$ cat src/rtl/cgra_seq_pkg.sv
// Shared types for the CGRA config sequencer.
//   state_e        : sequencer FSM states
//   cfg_word_t     : buffered config word {last, addr, data}
//   expected_pad() : stim * scale truncated to pad_w bits (pad_w <= 32)
// ADDR_W / DATA_W on the top must not exceed CFG_ADDR_W / CFG_DATA_W.
package cgra_seq_pkg;

  localparam int CFG_ADDR_W = 32;
  localparam int CFG_DATA_W = 32;

  typedef enum logic [2:0] {IDLE, LOAD, RUN, CHECK, DONE} state_e;

  typedef struct packed {
    logic                  last;
    logic [CFG_ADDR_W-1:0] addr;
    logic [CFG_DATA_W-1:0] data;
  } cfg_word_t;

  function automatic logic [31:0] expected_pad(input logic [31:0] stim,
                                               input int unsigned scale,
                                               input int unsigned pad_w);
    logic [31:0] prod;
    prod = stim * scale;
    if (pad_w < 32) prod = prod & ((32'd1 << pad_w) - 32'd1);
    return prod;
  endfunction

endpackage

$ cat src/rtl/cgra_cfg_fifo.sv
// Synchronous FIFO for config words. Registered full/empty flags.
//   clk, rst   : clock, synchronous active-high reset (flushes contents)
//   push/wdata : write side, ignored when full
//   pop/rdata  : read side, rdata shows the head entry, pop ignored when empty
//   full/empty : registered status
module cgra_cfg_fifo #(
  parameter int WIDTH = 65,
  parameter int DEPTH = 8
) (
  input  logic             clk,
  input  logic             rst,
  input  logic             push,
  input  logic [WIDTH-1:0] wdata,
  input  logic             pop,
  output logic [WIDTH-1:0] rdata,
  output logic             full,
  output logic             empty
);

  localparam int AW = $clog2(DEPTH);

  logic [WIDTH-1:0] mem [DEPTH];
  logic [AW-1:0]    wr_ptr, rd_ptr;
  logic [AW:0]      count, count_d;
  logic             do_push, do_pop;

  // A push while full is dropped even if a pop frees a slot this cycle;
  // the full flag is registered so ready only rises the cycle after.
  assign do_push = push && !full;
  assign do_pop  = pop && !empty;
  assign count_d = count + (AW+1)'(do_push) - (AW+1)'(do_pop);
  assign rdata   = mem[rd_ptr];

  always_ff @(posedge clk) begin
    if (rst) begin
      wr_ptr <= '0;
      rd_ptr <= '0;
      count  <= '0;
      full   <= 1'b0;
      empty  <= 1'b1;
    end else begin
      if (do_push) wr_ptr <= wr_ptr + AW'(1);
      if (do_pop)  rd_ptr <= rd_ptr + AW'(1);
      count <= count_d;
      full  <= (count_d == (AW+1)'(DEPTH));
      empty <= (count_d == '0);
    end
  end

  always_ff @(posedge clk) begin
    if (do_push) mem[wr_ptr] <= wdata;
  end

endmodule

$ cat src/rtl/cgra_config_sequencer.sv
// CGRA config sequencer: buffers config words, replays them onto the
// CGRA config bus one per cycle, runs the array for a programmed cycle
// count, then checks NUM_CH output pads against stim * SCALE.
//   clk_in, reset_in          : clock, synchronous active-high reset
//   start_in, run_cycles_in   : start pulse, run length sampled at start
//   cfg_valid/ready/addr/data/last : config word input stream
//   config_addr/data_out      : to CGRA config port (addr 0 = no-op)
//   stim_in, resp_in          : input/output pad values, ch0 in LSBs
//   busy/done/pass_out, mismatch_count_out, cycle_count_out : status
// Build option: define CONT_CHECK_EN to also compare every RUN cycle in the
// settled second half of the run (remaining <= run_cycles/2).
module cgra_config_sequencer
  import cgra_seq_pkg::*;
#(
  parameter int ADDR_W     = 32,
  parameter int DATA_W     = 32,
  parameter int FIFO_DEPTH = 8,
  parameter int PAD_W      = 16,
  parameter int NUM_CH     = 1,
  parameter int CNT_W      = 32,
  parameter int SCALE      = 2
) (
  input  logic                    clk_in,
  input  logic                    reset_in,
  input  logic                    start_in,
  input  logic [CNT_W-1:0]        run_cycles_in,
  input  logic                    cfg_valid_in,
  output logic                    cfg_ready_out,
  input  logic [ADDR_W-1:0]       cfg_addr_in,
  input  logic [DATA_W-1:0]       cfg_data_in,
  input  logic                    cfg_last_in,
  output logic [ADDR_W-1:0]       config_addr_out,
  output logic [DATA_W-1:0]       config_data_out,
  input  logic [NUM_CH*PAD_W-1:0] stim_in,
  input  logic [NUM_CH*PAD_W-1:0] resp_in,
  output logic                    busy_out,
  output logic                    done_out,
  output logic                    pass_out,
  output logic [CNT_W-1:0]        mismatch_count_out,
  output logic [CNT_W-1:0]        cycle_count_out
);

  state_e                        state_q, state_d;
  cfg_word_t                     wr_word, rd_word;
  logic                          fifo_full, fifo_empty, pop, start_acc, sample;
  logic [CNT_W-1:0]              remain_q, mm_q, cc_q, n_mism;
  logic [CNT_W:0]                mm_sum;
  logic [ADDR_W-1:0]             caddr_q;
  logic [DATA_W-1:0]             cdata_q;
  logic [NUM_CH-1:0][PAD_W-1:0]  stim_a, resp_a;
  logic [NUM_CH-1:0]             mism;

  assign wr_word = '{last: cfg_last_in,
                     addr: CFG_ADDR_W'(cfg_addr_in),
                     data: CFG_DATA_W'(cfg_data_in)};

  cgra_cfg_fifo #(.WIDTH($bits(cfg_word_t)), .DEPTH(FIFO_DEPTH)) u_fifo (
    .clk   (clk_in),
    .rst   (reset_in),
    .push  (cfg_valid_in),
    .wdata (wr_word),
    .pop   (pop),
    .rdata (rd_word),
    .full  (fifo_full),
    .empty (fifo_empty)
  );

  // Per-channel compare against the scaled stimulus
  assign stim_a = stim_in;
  assign resp_a = resp_in;

  always_comb begin
    mism   = '0;
    n_mism = '0;
    for (int c = 0; c < NUM_CH; c++) begin
      mism[c] = (32'(resp_a[c]) != expected_pad(32'(stim_a[c]), SCALE, PAD_W));
      n_mism  = n_mism + CNT_W'(mism[c]);
    end
  end

  assign mm_sum = {1'b0, mm_q} + {1'b0, n_mism};

`ifdef CONT_CHECK_EN
  logic [CNT_W-1:0] run_len_q;
  assign sample = (state_q == CHECK) ||
                  (state_q == RUN && remain_q <= (run_len_q >> 1));
`else
  assign sample = (state_q == CHECK);
`endif

  // FSM
  always_ff @(posedge clk_in) begin
    if (reset_in) state_q <= IDLE;
    else          state_q <= state_d;
  end

  always_comb begin
    state_d = state_q;
    pop     = 1'b0;
    case (state_q)
      IDLE:  if (start_in) state_d = LOAD;
      LOAD:  if (!fifo_empty) begin
               pop = 1'b1;
               if (rd_word.last) state_d = RUN;
             end
      // RUN lasts max(run_cycles, 1) cycles
      RUN:   if (remain_q <= CNT_W'(1)) state_d = CHECK;
      CHECK: state_d = DONE;
      DONE:  if (start_in) state_d = LOAD;
      default: state_d = IDLE;
    endcase
  end

  assign start_acc = start_in && (state_q == IDLE || state_q == DONE);
  assign busy_out  = (state_q == LOAD) || (state_q == RUN) || (state_q == CHECK);

  // Datapath: config issue, run countdown, counters
  always_ff @(posedge clk_in) begin
    if (reset_in) begin
      caddr_q  <= '0;
      cdata_q  <= '0;
      remain_q <= '0;
      mm_q     <= '0;
      cc_q     <= '0;
`ifdef CONT_CHECK_EN
      run_len_q <= '0;
`endif
    end else begin
      caddr_q <= pop ? rd_word.addr[ADDR_W-1:0] : '0;
      cdata_q <= pop ? rd_word.data[DATA_W-1:0] : '0;
      if (start_acc) begin
        remain_q <= run_cycles_in;
        mm_q     <= '0;
        cc_q     <= '0;
`ifdef CONT_CHECK_EN
        run_len_q <= run_cycles_in;
`endif
      end else begin
        if (busy_out && !(&cc_q)) cc_q <= cc_q + CNT_W'(1);
        if (state_q == RUN && remain_q != '0) remain_q <= remain_q - CNT_W'(1);
        if (sample) mm_q <= mm_sum[CNT_W] ? '1 : mm_sum[CNT_W-1:0];
      end
    end
  end

  assign cfg_ready_out      = !fifo_full;
  assign config_addr_out    = caddr_q;
  assign config_data_out    = cdata_q;
  assign done_out           = (state_q == DONE);
  assign pass_out           = (state_q == DONE) && (mm_q == '0);
  assign mismatch_count_out = mm_q;
  assign cycle_count_out    = cc_q;

endmodule

$ cat config.mk
export PLATFORM = ihp-sg13g2
export DESIGN_NAME = cgra_config_sequencer
export DESIGN_NICKNAME = d
export VERILOG_FILES = /design/src/rtl/cgra_seq_pkg.sv /design/src/rtl/cgra_cfg_fifo.sv /design/src/rtl/cgra_config_sequencer.sv
export SDC_FILE = /design/constraint.sdc
export NUM_CORES = 1
export LEC_CHECK = 0
export BUFFER_PORTS_ARGS = -buffer_cell sg13g2_buf_2
export CAP_MARGIN = 20
export CORE_ASPECT_RATIO = 2
export CORE_MARGIN = 17
export CORE_UTILIZATION = 64
export DETAILED_ROUTE_END_ITERATION = 12
export PLACE_DENSITY = 0.87
export SKIP_CTS_REPAIR_TIMING = 1
export SLEW_MARGIN = 10
export SYNTH_ARGS = -nofsm -noshare
export SYNTH_HDL_FRONTEND = slang
export SYNTH_SLANG_ARGS = --single-unit
$ cat constraint.sdc
create_clock -name clk_in -period 4.02 [get_ports clk_in]
set_input_delay 0 -clock clk_in [delete_from_list [all_inputs] [get_ports clk_in]]
set_output_delay 0 -clock clk_in [all_outputs]
set_load 0.02 [all_outputs]
Yosys cells after proc, flatten, opt, wreduce, memory -nomap -nowiden
Memory sizes are Yosys's and may differ from the RTL's. A register that Yosys moved wholly into a read port is not among the register bits.
Index checks and enable logic that the tools add are counted.

word-level totals
  flip-flop bits (word level) = 175
  bits in latches = 0
  bits in writable memories = 520
  ROM bits = 0
  logic and storage cells = 67
  memories = 1

memories
  memory      words  bits a word  rd ports  clocked after Yosys merged registers in  write ports  line                 source
  u_fifo.mem  8      65           1         1                                        1            cgra_cfg_fifo.sv:22  logic [WIDTH-1:0] mem [DEPTH];

cells by class
  $add $sub $neg = 7
  multiply operators = 0
  divide/modulo/power cells = 0
  order comparisons = 1
  eq/ne operators = 10
  shift-type cells = 0
  mux-type cells = 14
  bitwise logic cells = 1
  reductions and logical operators = 22

operators with widths
  operator                 count
  $mux W32                 3
  $add A32 B1 Y33          1
  $add A32 B1 Y32 const B  1
  $le A32 B1 Y1 const B    1
  $logic_not A32 Y1        1
  $reduce_and A32 Y1       1
  $reduce_bool A32 Y1      1
  $sub A32 B1 Y32 const B  1
  $mux W3                  6
  $ne A16 B16 Y1           1
  $pmux W3 S4              1
  $add A3 B1 Y3 const B    2
  $eq A3 B2 Y1 const B     2
  $logic_and A1 B1 Y1      6
  $ne A2 B2 Y1 const B     3
  $reduce_or A2 Y1         3
  $add A4 B1 Y4            1
  $eq A4 B4 Y1 const B     1
  $logic_not A4 Y1         1
  $mux W1                  4
  $reduce_and A4 Y1        1
  $sub A4 B1 Y4            1
  $eq A3 B1 Y1 const B     1
  $eq A3 B3 Y1 const B     1
  other kinds (6)          10

Depth between registers and ports, before layout
Gate-level depths: netlist of run 1.

  word-level depth = 5
  mapped depth = 11
  mapped depth without buffers = 5

By module
Synthesis of run 1 repeated with hierarchy kept, for this count alone.

unflattened totals
  cell total of the unflattened synthesis = 2294
  area total of the unflattened synthesis = 59553.7 um^2

by module, submodules not included
  module                 times used  cells an instance  area each (um^2)
  cgra_cfg_fifo          1           1492               45138.5
  cgra_config_sequencer  1           802                14415.2

Worst setup path after synthesis of run 1
Ideal clock, no wire load.

  path type = register to register
  from = register mm_q[16], in the netlist mismatch_count_out[16]
  to = register mm_q[14], in the netlist mismatch_count_out[14]
  setup time = 0.123 ns
  data arrival time = 1.373 ns
  required time = 3.897 ns
  slack = 2.524 ns
  cell stages (with the launch flop) = 11
  path buffers = 5
  period minus slack after synthesis = 1.496 ns
  cell sequence = dfrbpq_1 > buf_8 > and4_1 > buf_8 > nand4_1 > nor4_2 > buf_8 > nand3_1 > buf_4 > buf_16 > nand4_1

between the ends
  longest elaborated chain between the ends = 2

RTL lines
  what                      line                          source
  start: declaration        cgra_config_sequencer.sv:46   logic [CNT_W-1:0] remain_q, mm_q, cc_q, n_mism;
  start signal: assignment  cgra_config_sequencer.sv:141  if (sample) mm_q <= mm_sum[CNT_W] ? '1 : mm_sum[CNT_W-1:0];
  $add A32 B1 Y33           cgra_config_sequencer.sv:81   assign mm_sum = {1'b0, mm_q} + {1'b0, n_mism};
  $mux W32                  cgra_config_sequencer.sv:141

No other way between the ends.
A chain may end at the register's enable or synchronous reset.

Worst setup path in the final report of run 1
  from = register state_q[0]
  to = register mm_q[10], in the netlist mismatch_count_out[10]

between the ends
  longest elaborated chain between the ends = 4
  elaborated cells between the ends (all ways) = 6
  classes of those cells = 2 x eq/ne; 4 x reduce/logical

RTL lines
  what                                                     line                          source
  start: declaration                                       cgra_config_sequencer.sv:43   state_e state_q, state_d;
  start signal: assignment                                 cgra_config_sequencer.sv:94   else state_q <= state_d;
  $eq A3 B3 Y1 / $logic_not A3 Y1 (equally long branches)  cgra_config_sequencer.sv:114  assign start_acc = start_in && (state_q == IDLE || state_q == DONE);
  $logic_or A1 B1 Y1                                       cgra_config_sequencer.sv:114
  $logic_and A1 B1 Y1                                      cgra_config_sequencer.sv:114
  $reduce_or A2 Y1 (no source line)                        --

Parallel ways exist; a longest one is shown, timed or not.

==> results.toml, run 1 <==
[power]
combPwrFrac = 0.097
leakage_nw = 1880
p_seq_frac = 0.582
vdd_ir_drop_max_mv = 4.08
swShare = 0.172
p_int_mw = 16.1
power.total_mw = 19.4
clkPwrFrac = 0.320
p_sw_mw = 3.33
power_density_nw_per_um2 = 266

[route]
drcViolationCount = 0
wire_per_inst_um = 32.8
detail-route-antenna-nets = 0
viasPerCell = 6.41
drt-pass1-iter-count = 5
num_vias = 23100
drt_iter0_markers = 1469
routed_wl_um = 118000

[cts]
cts_buffers = 105
htree_levels = 4
clock_sinks = 698
clock-root-buffer = "buf_16"
cts_tree = "built"
clk_pin_slew_ns = 0.02
clk_latency_ns = 0.34
clock_path_buffers = 3

[timing]
hold_viol_final = 0
slew_violations = 0
setup_viol = 0
fin_crit_sh = 0.571
finalCriticalPeriod_ns = 2.30
fin_skew_ns = 0.0116
rsz0062_at_grt = "no"
drv_fanout = 1
max_freq_mhz = 435
relSlewSlack = 0.709
worst_pin_slew_ns = 0.729
tns_ns = 0

[critical_path]
path_class = "register to register"
arrival_ns = 2.51
critPathMaxFanout = 8
cp-start-kind = "register"
path_common_cell = "buf_1"
reg2reg_slack_ns = 1.72
end_kind = "register"
slowest_stage = "nand3_1"
path_delay_family = "simple AND/OR/NAND/NOR gates"
path_buf_inv = 2
cp_cell_sequence = "nand3b_1, or3_1, nor4_2, nand3_1, buf_1, buf_1, nand4_1"
critPathMaxStageDelay_ns = 0.43
critPathRequiredTime_ns = 4.23

[outcome]
outcome = "finished, violations left"
violations = "fanout limit"

[die]
tap_cells = 0
die_area_um2 = 117000
ios = 265
fp.dieH_um = 468
placementRows = 114
fp.dieW_um = 251
start_util = 0.646
core_area_um2 = 93300

[synthesis]
synth_cells = 2522
syn_avg_cell_area_um2 = 23.9
ys.warnings.count = 1
synth_comb_area_leader = "multiplexers"
synth-seq-area-share = 0.568
synth_compound_area_frac = 0.0370
synthMuxAreaShare = 0.243
synth-simple-area-share = 0.0911
yosysUniqueCellTypes = 38
syn-cell-area_um2 = 60200
synthXorXnorAreaFrac = 0.00675
ys_ff_latch = 698

[run]
drv_cap = 0

[grt]
antenna_found_initial = 0
grt_overflow = 0
grt_pass1_vias = 22800
grt_pass1_wl_um = 175000
grt_use_total = 0.126
grt_max_degree = 17

[layout]
drive_gt1_frac = 0.113
final_nets = 3729
area_growth_pct = 21.1
final_cell_mix = "dfrbpq_1 (698), tiehi (698), mux2_1 (533), buf_2 (269), buf_1 (209)"
diodes = 0

[placed_design]
portBuffers = 263
dp_hpwl_um = 84900
gp_congestion = 0.519

[min_path]
min_path_type = "input pin to register"
-- sequential cells by signal, summed over array words and instances, names as in the netlist, 3 cells and up, named ones only --
name and count:
remain_q 32, state_q 3, mismatch_count_out 32, config_data_out 32
cycle_count_out 32, u_fifo.wr_ptr 3, u_fifo.rd_ptr 3, config_addr_out 32
u_fifo.count 4, u_fifo.mem 520
-- cell type report --
| cell class | count | area [um2] |
|---|---|---|
| flip-flops and latches | 698 | 34200 |
| multi-input cells | 1485 | 22700 |
| repair buffers | 580 | 5620 |
| inverters | 28 | 152 |
| fillers | 3177 | 20300 |
| clock buffers | 114 | 5170 |
| tie cells | 698 | 5070 |
-- synth_stat cells, drive strengths merged --
cell / n / area share
nor3: 54 / 0.0085
nor2b: 78 / 0.012
nor2: 118 / 0.014
or2: 11 / 0.0017
and4: 27 / 0.0065
nand2b: 9 / 0.0014
dfrbpq: 698 / 0.57
nand3b: 7 / 0.0015
a21o: 12 / 0.0025
or4: 12 / 0.0029
or3: 17 / 0.0036
mux4: 130 / 0.082
nand4: 40 / 0.0072
inv: 28 / 0.0025
a22oi: 2 / 0.00036
and3: 9 / 0.0019
xor2: 18 / 0.0043
o21ai: 72 / 0.011
nand3: 65 / 0.0098
and2: 45 / 0.0068
mux2: 533 / 0.16
tiehi: 1 / 0.00012
a21oi: 117 / 0.018
nor4: 33 / 0.0078
nand2: 46 / 0.0056
buf: 310 / 0.052
xnor2: 10 / 0.0024
a221oi: 20 / 0.0048
-- power by group through the flow --
stage | Sequential [mW] | Combinational [mW] | Clock (mW)
floorplan | 11.2 | 1.42 | 0
global placement | 11.2 | 1.68 | 0
detailed placement | 11.3 | 1.75 | 0
CTS | 11.3 | 1.80 | 6.20
global route | 11.4 | 2.04 | 6.44
finish | 11.3 | 1.89 | 6.21
-- routing by layer --
metal,up-vias,GRT usage,wire length [um]
Metal4,8,0.00696,6290
Metal1,11200,-,-
Metal2,10900,0.359,69100
Metal3,934,0.160,42800
Metal5,-,0,16
-- kinds of logic (layout without fill, tap and decap cells) --
family | Yosys count | count (layout)
other | 1 | 698
buffers and inverters | 338 | 722
multiplexers | 663 | 663
flip-flops | 698 | 698
AND/OR/NAND/NOR | 571 | 571
AO/OA/AOI/OAI | 223 | 223
XOR/XNOR | 28 | 28
-- final timing paths --
check / depth (start not counted) / to / startpoint
worst max register to register: 7 / mismatch_count_out[10] / state_q[0]
worst min register to register: 2 / remain_q[7] / remain_q[7]
worst max-delay path: 7 / mismatch_count_out[10] / state_q[0]
worst min-delay path: 4 / remain_q[3] / start_in
-- worst register-to-register path: stages, from the launching register on --
cell      delay, ns
dfrbpq_1       0.26
nand3b_1       0.32
or3_1          0.35
nor4_2         0.35
nand3_1        0.43
buf_1          0.22
buf_1          0.18
nand4_1        0.07
-- metrics by stage --
stage / area (um2) / util / setup slack (ns) / std cells / hold WS (ns)
after floorplan: 65300 / - / 2.52 / 3219 / 0.0988
after global placement: 66100 / 0.709 / 1.88 / 3387 / 0.193
after detailed placement: 66100 / 0.709 / 1.81 / 3387 / 0.191
after CTS: 71300 / 0.764 / 1.79 / 3501 / -0.212
after global routing: 73000 / 0.782 / 1.58 / 3603 / 0.000734
final: 73000 / 0.782 / 1.72 / 3603 / 0.0156
Note: power is estimated with default switching activity, not from simulation.
==> run 2: changes to the inputs <==
--- a/config.mk
+++ b/config.mk
@@ -5,13 +5,14 @@
 export SDC_FILE = /design/constraint.sdc
 export NUM_CORES = 1
 export LEC_CHECK = 0
+export ABC_AREA = 1
 export BUFFER_PORTS_ARGS = -buffer_cell sg13g2_buf_2
 export CAP_MARGIN = 20
 export CORE_ASPECT_RATIO = 2
 export CORE_MARGIN = 17
-export CORE_UTILIZATION = 64
+export CORE_UTILIZATION = 59
 export DETAILED_ROUTE_END_ITERATION = 12
-export PLACE_DENSITY = 0.87
+export PLACE_DENSITY = 0.81
 export SKIP_CTS_REPAIR_TIMING = 1
 export SLEW_MARGIN = 10
 export SYNTH_ARGS = -nofsm -noshare
==> constraint.sdc (replaced) <==
create_clock -name clk_in -period 2.2 [get_ports clk_in]
set_input_delay 0 -clock clk_in [delete_from_list [all_inputs] [get_ports clk_in]]
set_output_delay 0 -clock clk_in [all_outputs]
set_load 0.02 [all_outputs]
==> results.toml, run 2 <==
[grt]
grt_pass1_vias = 26900
grt_max_degree = 17
grt_pass1_wl_um = 186000
antenna_found_initial = 0
grt_use_total = 0.124
grt_overflow = 0

[cts]
htree_levels = 4
clock-root-buffer = "buf_16"
cts_buffers = 105
clock_sinks = 698
cts_tree = "built"
clock_path_buffers = 3
clk_pin_slew_ns = 0.03
clk_latency_ns = 0.34

[die]
fp.dieH_um = 484
start_util = 0.597
tap_cells = 0
fp.dieW_um = 259
core_area_um2 = 100000
placementRows = 118
die_area_um2 = 125000
ios = 265

[synthesis]
synth_ff_type = "dfrbpq_1"
syn_avg_cell_area_um2 = 16.3
synth-seq-area-share = 0.573
synth_most_common_cell = "o21ai_1"
ys_ff_latch = 698
synth_largest_area_cell = "dfrbpq_1"
synthXorXnorAreaFrac = 0.00997
synthMuxAreaShare = 0.0195
synth_comb_area_leader = "compound AO/OA/AOI/OAI gates"
synth_top_cells_by_count = "o21ai_1 (716), dfrbpq_1 (698), nand2_1 (494), a21oi_1 (425), inv_1 (313)"
synth-simple-area-share = 0.139
synth_top_area_share = 0.573
yosysUniqueCellTypes = 36
syn-cell-area_um2 = 59700
synth_cells = 3669
synth_compound_area_frac = 0.189
yosys-top-cells-area = "dfrbpq_1 (57%), o21ai_1 (11%), a21oi_1 (6.5%), nand2_1 (6.0%), nor2_1 (3.4%)"
ys.warnings.count = 1

[placed_design]
dp_cells = 4792
portBuffers = 263
gp_congestion = 0.539
dp_hpwl_um = 93500

[power]
clkPwrFrac = 0.271
p_sw_mw = 9.28
power_density_nw_per_um2 = 548
combPwrFrac = 0.174
p_int_mw = 32.5
swShare = 0.222
leakage_nw = 2040
p_seq_frac = 0.555
power.total_mw = 41.8
vdd_ir_drop_max_mv = 13.9

[route]
metal2_length_um = 73600
wire_per_inst_um = 25.7
dr_wl_metal3_um = 46700
num_vias = 30200
drcViolationCount = 0
routed_wl_um = 130000
highest_layer = "Metal5"
drt_iter0_markers = 2245
detail-route-antenna-nets = 0
viasPerCell = 5.94
routed-wl-metal4_um = 10100
drt-pass1-iter-count = 5

[timing]
setup_viol = 49
hold_viol_final = 0
drv_fanout = 1
whs_ns = 0.0705
setup_ws_ns = -0.204
slew_violations = 0
max_freq_mhz = 416
relSlewSlack = 0.794
fin_crit_sh = 1.09
fin_skew_ns = 0.0145
rsz0062_at_grt = "yes"
worst_pin_slew_ns = 0.515
finalCriticalPeriod_ns = 2.40

[outcome]
outcome = "finished, violations left"
violations = "fanout limit, setup timing"

[critical_path]
critPathRequiredTime_ns = 2.43
critPathMaxFanout = 3
cp-start-kind = "register"
end_kind = "register"
path_class = "register to register"
arrival_ns = 2.63

[layout]
final-instance-count-excl-fill = 5079
area_growth_pct = 27.7
largest_reg_flops = 520
regMostFlops = "u_fifo.mem"
final_cell_mix = "o21ai_1 (716), tiehi (698), dfrbpq_1 (694), nand2_1 (480), buf_1 (440)"
layout.cells.most_common = "o21ai_1"
post-route-util = 0.762
final_nets = 5205
diodes = 0
drive_gt1_frac = 0.111

[min_path]
min_path_type = "input pin to register"

[run]
drv_cap = 0
[run 2: cell count changes after synthesis, sizes merged, moves of 64 or more]
cell / previous run / this run
nand2: 46 / 512
a22oi: 2 / 66
inv: 28 / 321
a21oi: 117 / 435
nor2: 118 / 289
mux2: 533 / 64
mux4: 130 / 0
nand2b: 9 / 89
o21ai: 72 / 716
[run 2: cells by family after synthesis]
logic type | count (synthesis)
buf+inv | 597
xor+xnor | 41
simple gates | 1044
flops | 698
compound gates | 1224
other cells | 1
mux | 64
[run 2: critical path: stages, from the launching register on]
cell	delay, ns
dfrbpq_2	0.19
nand2_2	0.07
nor3_2	0.12
buf_1	0.09
buf_1	0.07
buf_1	0.07
buf_1	0.06
buf_1	0.06
buf_1	0.06
buf_1	0.08
buf_1	0.09
buf_1	0.07
buf_1	0.07
buf_1	0.06
buf_1	0.08
buf_1	0.09
buf_1	0.07
buf_1	0.07
buf_1	0.07
buf_1	0.07
buf_1	0.07
buf_1	0.06
buf_1	0.08
buf_2	0.08
and3_2	0.15
nand3_1	0.14
nand2_1	0.08
nor2_1	0.04
[run 2: worst paths after layout]
| path | start | endpoint | slack, ns | cells past startpoint |
|---|---|---|---|---|
| max | cycle_count_out[1] | cycle_count_out[5] | -0.20 | 27 |
| min | run_cycles_in[28] | remain_q[28] | 0.07 | 4 |
| max reg2reg | cycle_count_out[1] | cycle_count_out[5] | -0.20 | 27 |
| min reg2reg | u_fifo.mem[1][26] | u_fifo.mem[1][26] | 0.28 | 2 |
[run 2: layer usage]
metal	vias to the layer above	track usage
Metal1	14900	-
Metal3	1386	0.160
Metal2	13900	0.348
Metal4	10	0.00540
Metal5	-	0
[run 2: power by group through the flow]
stage / logic [mW] / registers [mW] / clock network, mW
after floorplan: 4.76 / 23.0 / 0
after global placement: 6.31 / 23.1 / 0
after detailed placement: 6.52 / 23.2 / 0
after CTS: 6.64 / 23.1 / 11.3
after global routing: 8.08 / 23.4 / 11.8
final: 7.28 / 23.2 / 11.3
[run 2: through the flow]
step           cell area (um2)  TNS (ns)  setup slack [ns]
6_report                 76200     -3.08            -0.204
5_1_grt                  76200    -13.12            -0.367
4_1_cts                  73500    -0.966           -0.0631
3_5_place_dp             68400    -0.426           -0.0358
3_3_place_gp             68400         0            0.0710
2_1_floorplan            64700         0            0.0762
[run 2: cell type report]
class                      count  area, um2
tie                          698       5070
multi-input combinational   2373      21600
fill                        4067      23800
timing repair buffer         875       8400
clock buffer                 114       5170
sequential                   698      34200
inverter                     321       1790
==> run 3: changes to the inputs <==
==> constraint.sdc (replaced) <==
create_clock -name clk_in -period 2.2 [get_ports clk_in]
set_input_delay 0.44 -clock clk_in [delete_from_list [all_inputs] [get_ports clk_in]]
set_output_delay 0.44 -clock clk_in [all_outputs]
set_load 0.02 [all_outputs]
==> results.toml, run 3 (same netlist as run 2, synthesis figures left out) <==
[grt]
grt_pass1_vias = 26900
grt_use_total = 0.123
grt_pass1_wl_um = 185000
grt_max_degree = 17
antenna_found_initial = 0
grt_overflow = 0

[layout]
drive_gt1_frac = 0.117
layout.cells.most_common = "o21ai_1"
post-route-util = 0.747
largest_reg_flops = 520
diodes = 0
final_nets = 5101
final_area_um2 = 74700
area_growth_pct = 25.1
final_cell_mix = "o21ai_1 (716), tiehi (698), dfrbpq_1 (694), nand2_1 (483), a21oi_1 (420)"
regMostFlops = "u_fifo.mem"
final-instance-count-excl-fill = 4975

[route]
metal2_length_um = 69600
drt-pass1-iter-count = 6
detail-route-antenna-nets = 0
wire_per_inst_um = 24.6
drcViolationCount = 0
viasPerCell = 5.78
num_vias = 28800
routed-wl-metal4_um = 7430
routed_wl_um = 122000
drt_iter0_markers = 1821
dr_wl_metal3_um = 45200

[cts]
cts_buffers = 105
clock_sinks = 698
clock_path_buffers = 3
htree_levels = 4
cts_tree = "built"
clk_pin_slew_ns = 0.03
clock-root-buffer = "buf_16"
clk_latency_ns = 0.34

[die]
ios = 265
start_util = 0.597
die_area_um2 = 125000
fp.dieH_um = 484
placementRows = 118
core_area_um2 = 100000
fp.dieW_um = 259
tap_cells = 0

[timing]
fin_crit_sh = 1.01
rsz0062_at_grt = "yes"
slew_violations = 0
finalCriticalPeriod_ns = 2.23
setup_ws_ns = -0.0321
fin_skew_ns = 0.00772
worst_pin_slew_ns = 0.389
drv_fanout = 1
relSlewSlack = 0.845
setup_viol = 1
hold_viol_final = 0
max_freq_mhz = 448

[min_path]
min_path_type = "input pin to register"
hold_start = "reset_in"

[placed_design]
dp_slack_ns = -0.0323
placed_area_um2 = 68700
portBuffers = 263
dp_hpwl_um = 92300
dp_cells = 4806
gp_congestion = 0.529

[critical_path]
end_kind = "register"
path_delay_family = "buffers and inverters"
cp-start-kind = "register"
critPathMaxStageDelay_ns = 0.20
critPathMaxFanout = 4
path_class = "register to register"
crit_path_start = "remain_q[1]"
r2r_start = "remain_q[1]"
slowest_stage = "dfrbpq_2"
critPathRequiredTime_ns = 2.41
path_common_cell = "buf_1"
arrival_ns = 2.44
path_buf_inv = 14

[outcome]
violations = "fanout limit, setup timing"
outcome = "finished, violations left"

[power]
leakage_nw = 2060
power_density_nw_per_um2 = 556
vdd_ir_drop_max_mv = 8.75

[run]
drv_cap = 0
## run 3: cell count changes in the layout (fill, tap and decap cells not counted), sizes merged
cell         delta
buf             -6
dlygate4sd3    -98
## run 3: final cells by class
class,instances,area (um2)
multi-input cells,2373,21500
inverters,321,1790
fillers,4372,25300
flip-flops and latches,698,34200
repair buffers,771,6930
tie cells,698,5070
clock buffers,114,5170
## run 3: path summary, 6_finish.rpt
| path | cells past startpoint | slack [ns] | endpoint |
|---|---|---|---|
| setup / recovery | 26 | -0.03 | remain_q[15] |
| hold / removal | 2 | 0.27 | state_q[2] |
| setup reg to reg | 26 | -0.03 | remain_q[15] |
| hold reg to reg | 1 | 0.28 | u_fifo.rd_ptr[2] |
## run 3: stage by stage
step	hold slack, ns	total power, mW	TNS, ns
final	0.269	41.5	-0.0321
after global routing	0.209	43.0	-6.74
after CTS	0.207	41.1	-0.0294
after detailed placement	0.279	29.8	-0.175
after global placement	0.276	29.5	-0.0713
after floorplan	0.257	27.7	0
## run 3: report_power, final
part / internal, mW / total [mW] / switching (mW)
sequential: 22.0 / 23.1 / 1.08
combinational: 2.87 / 7.10 / 4.22
clock: 7.51 / 11.3 / 3.77
total: 32.4 / 41.5 / 9.08
## run 3: metal layers
layer / share of wire / GRT usage
Metal3: 0.37 / 0.161
Metal5: 0.00029 / 0
Metal2: 0.57 / 0.340
Metal4: 0.061 / 0.00467
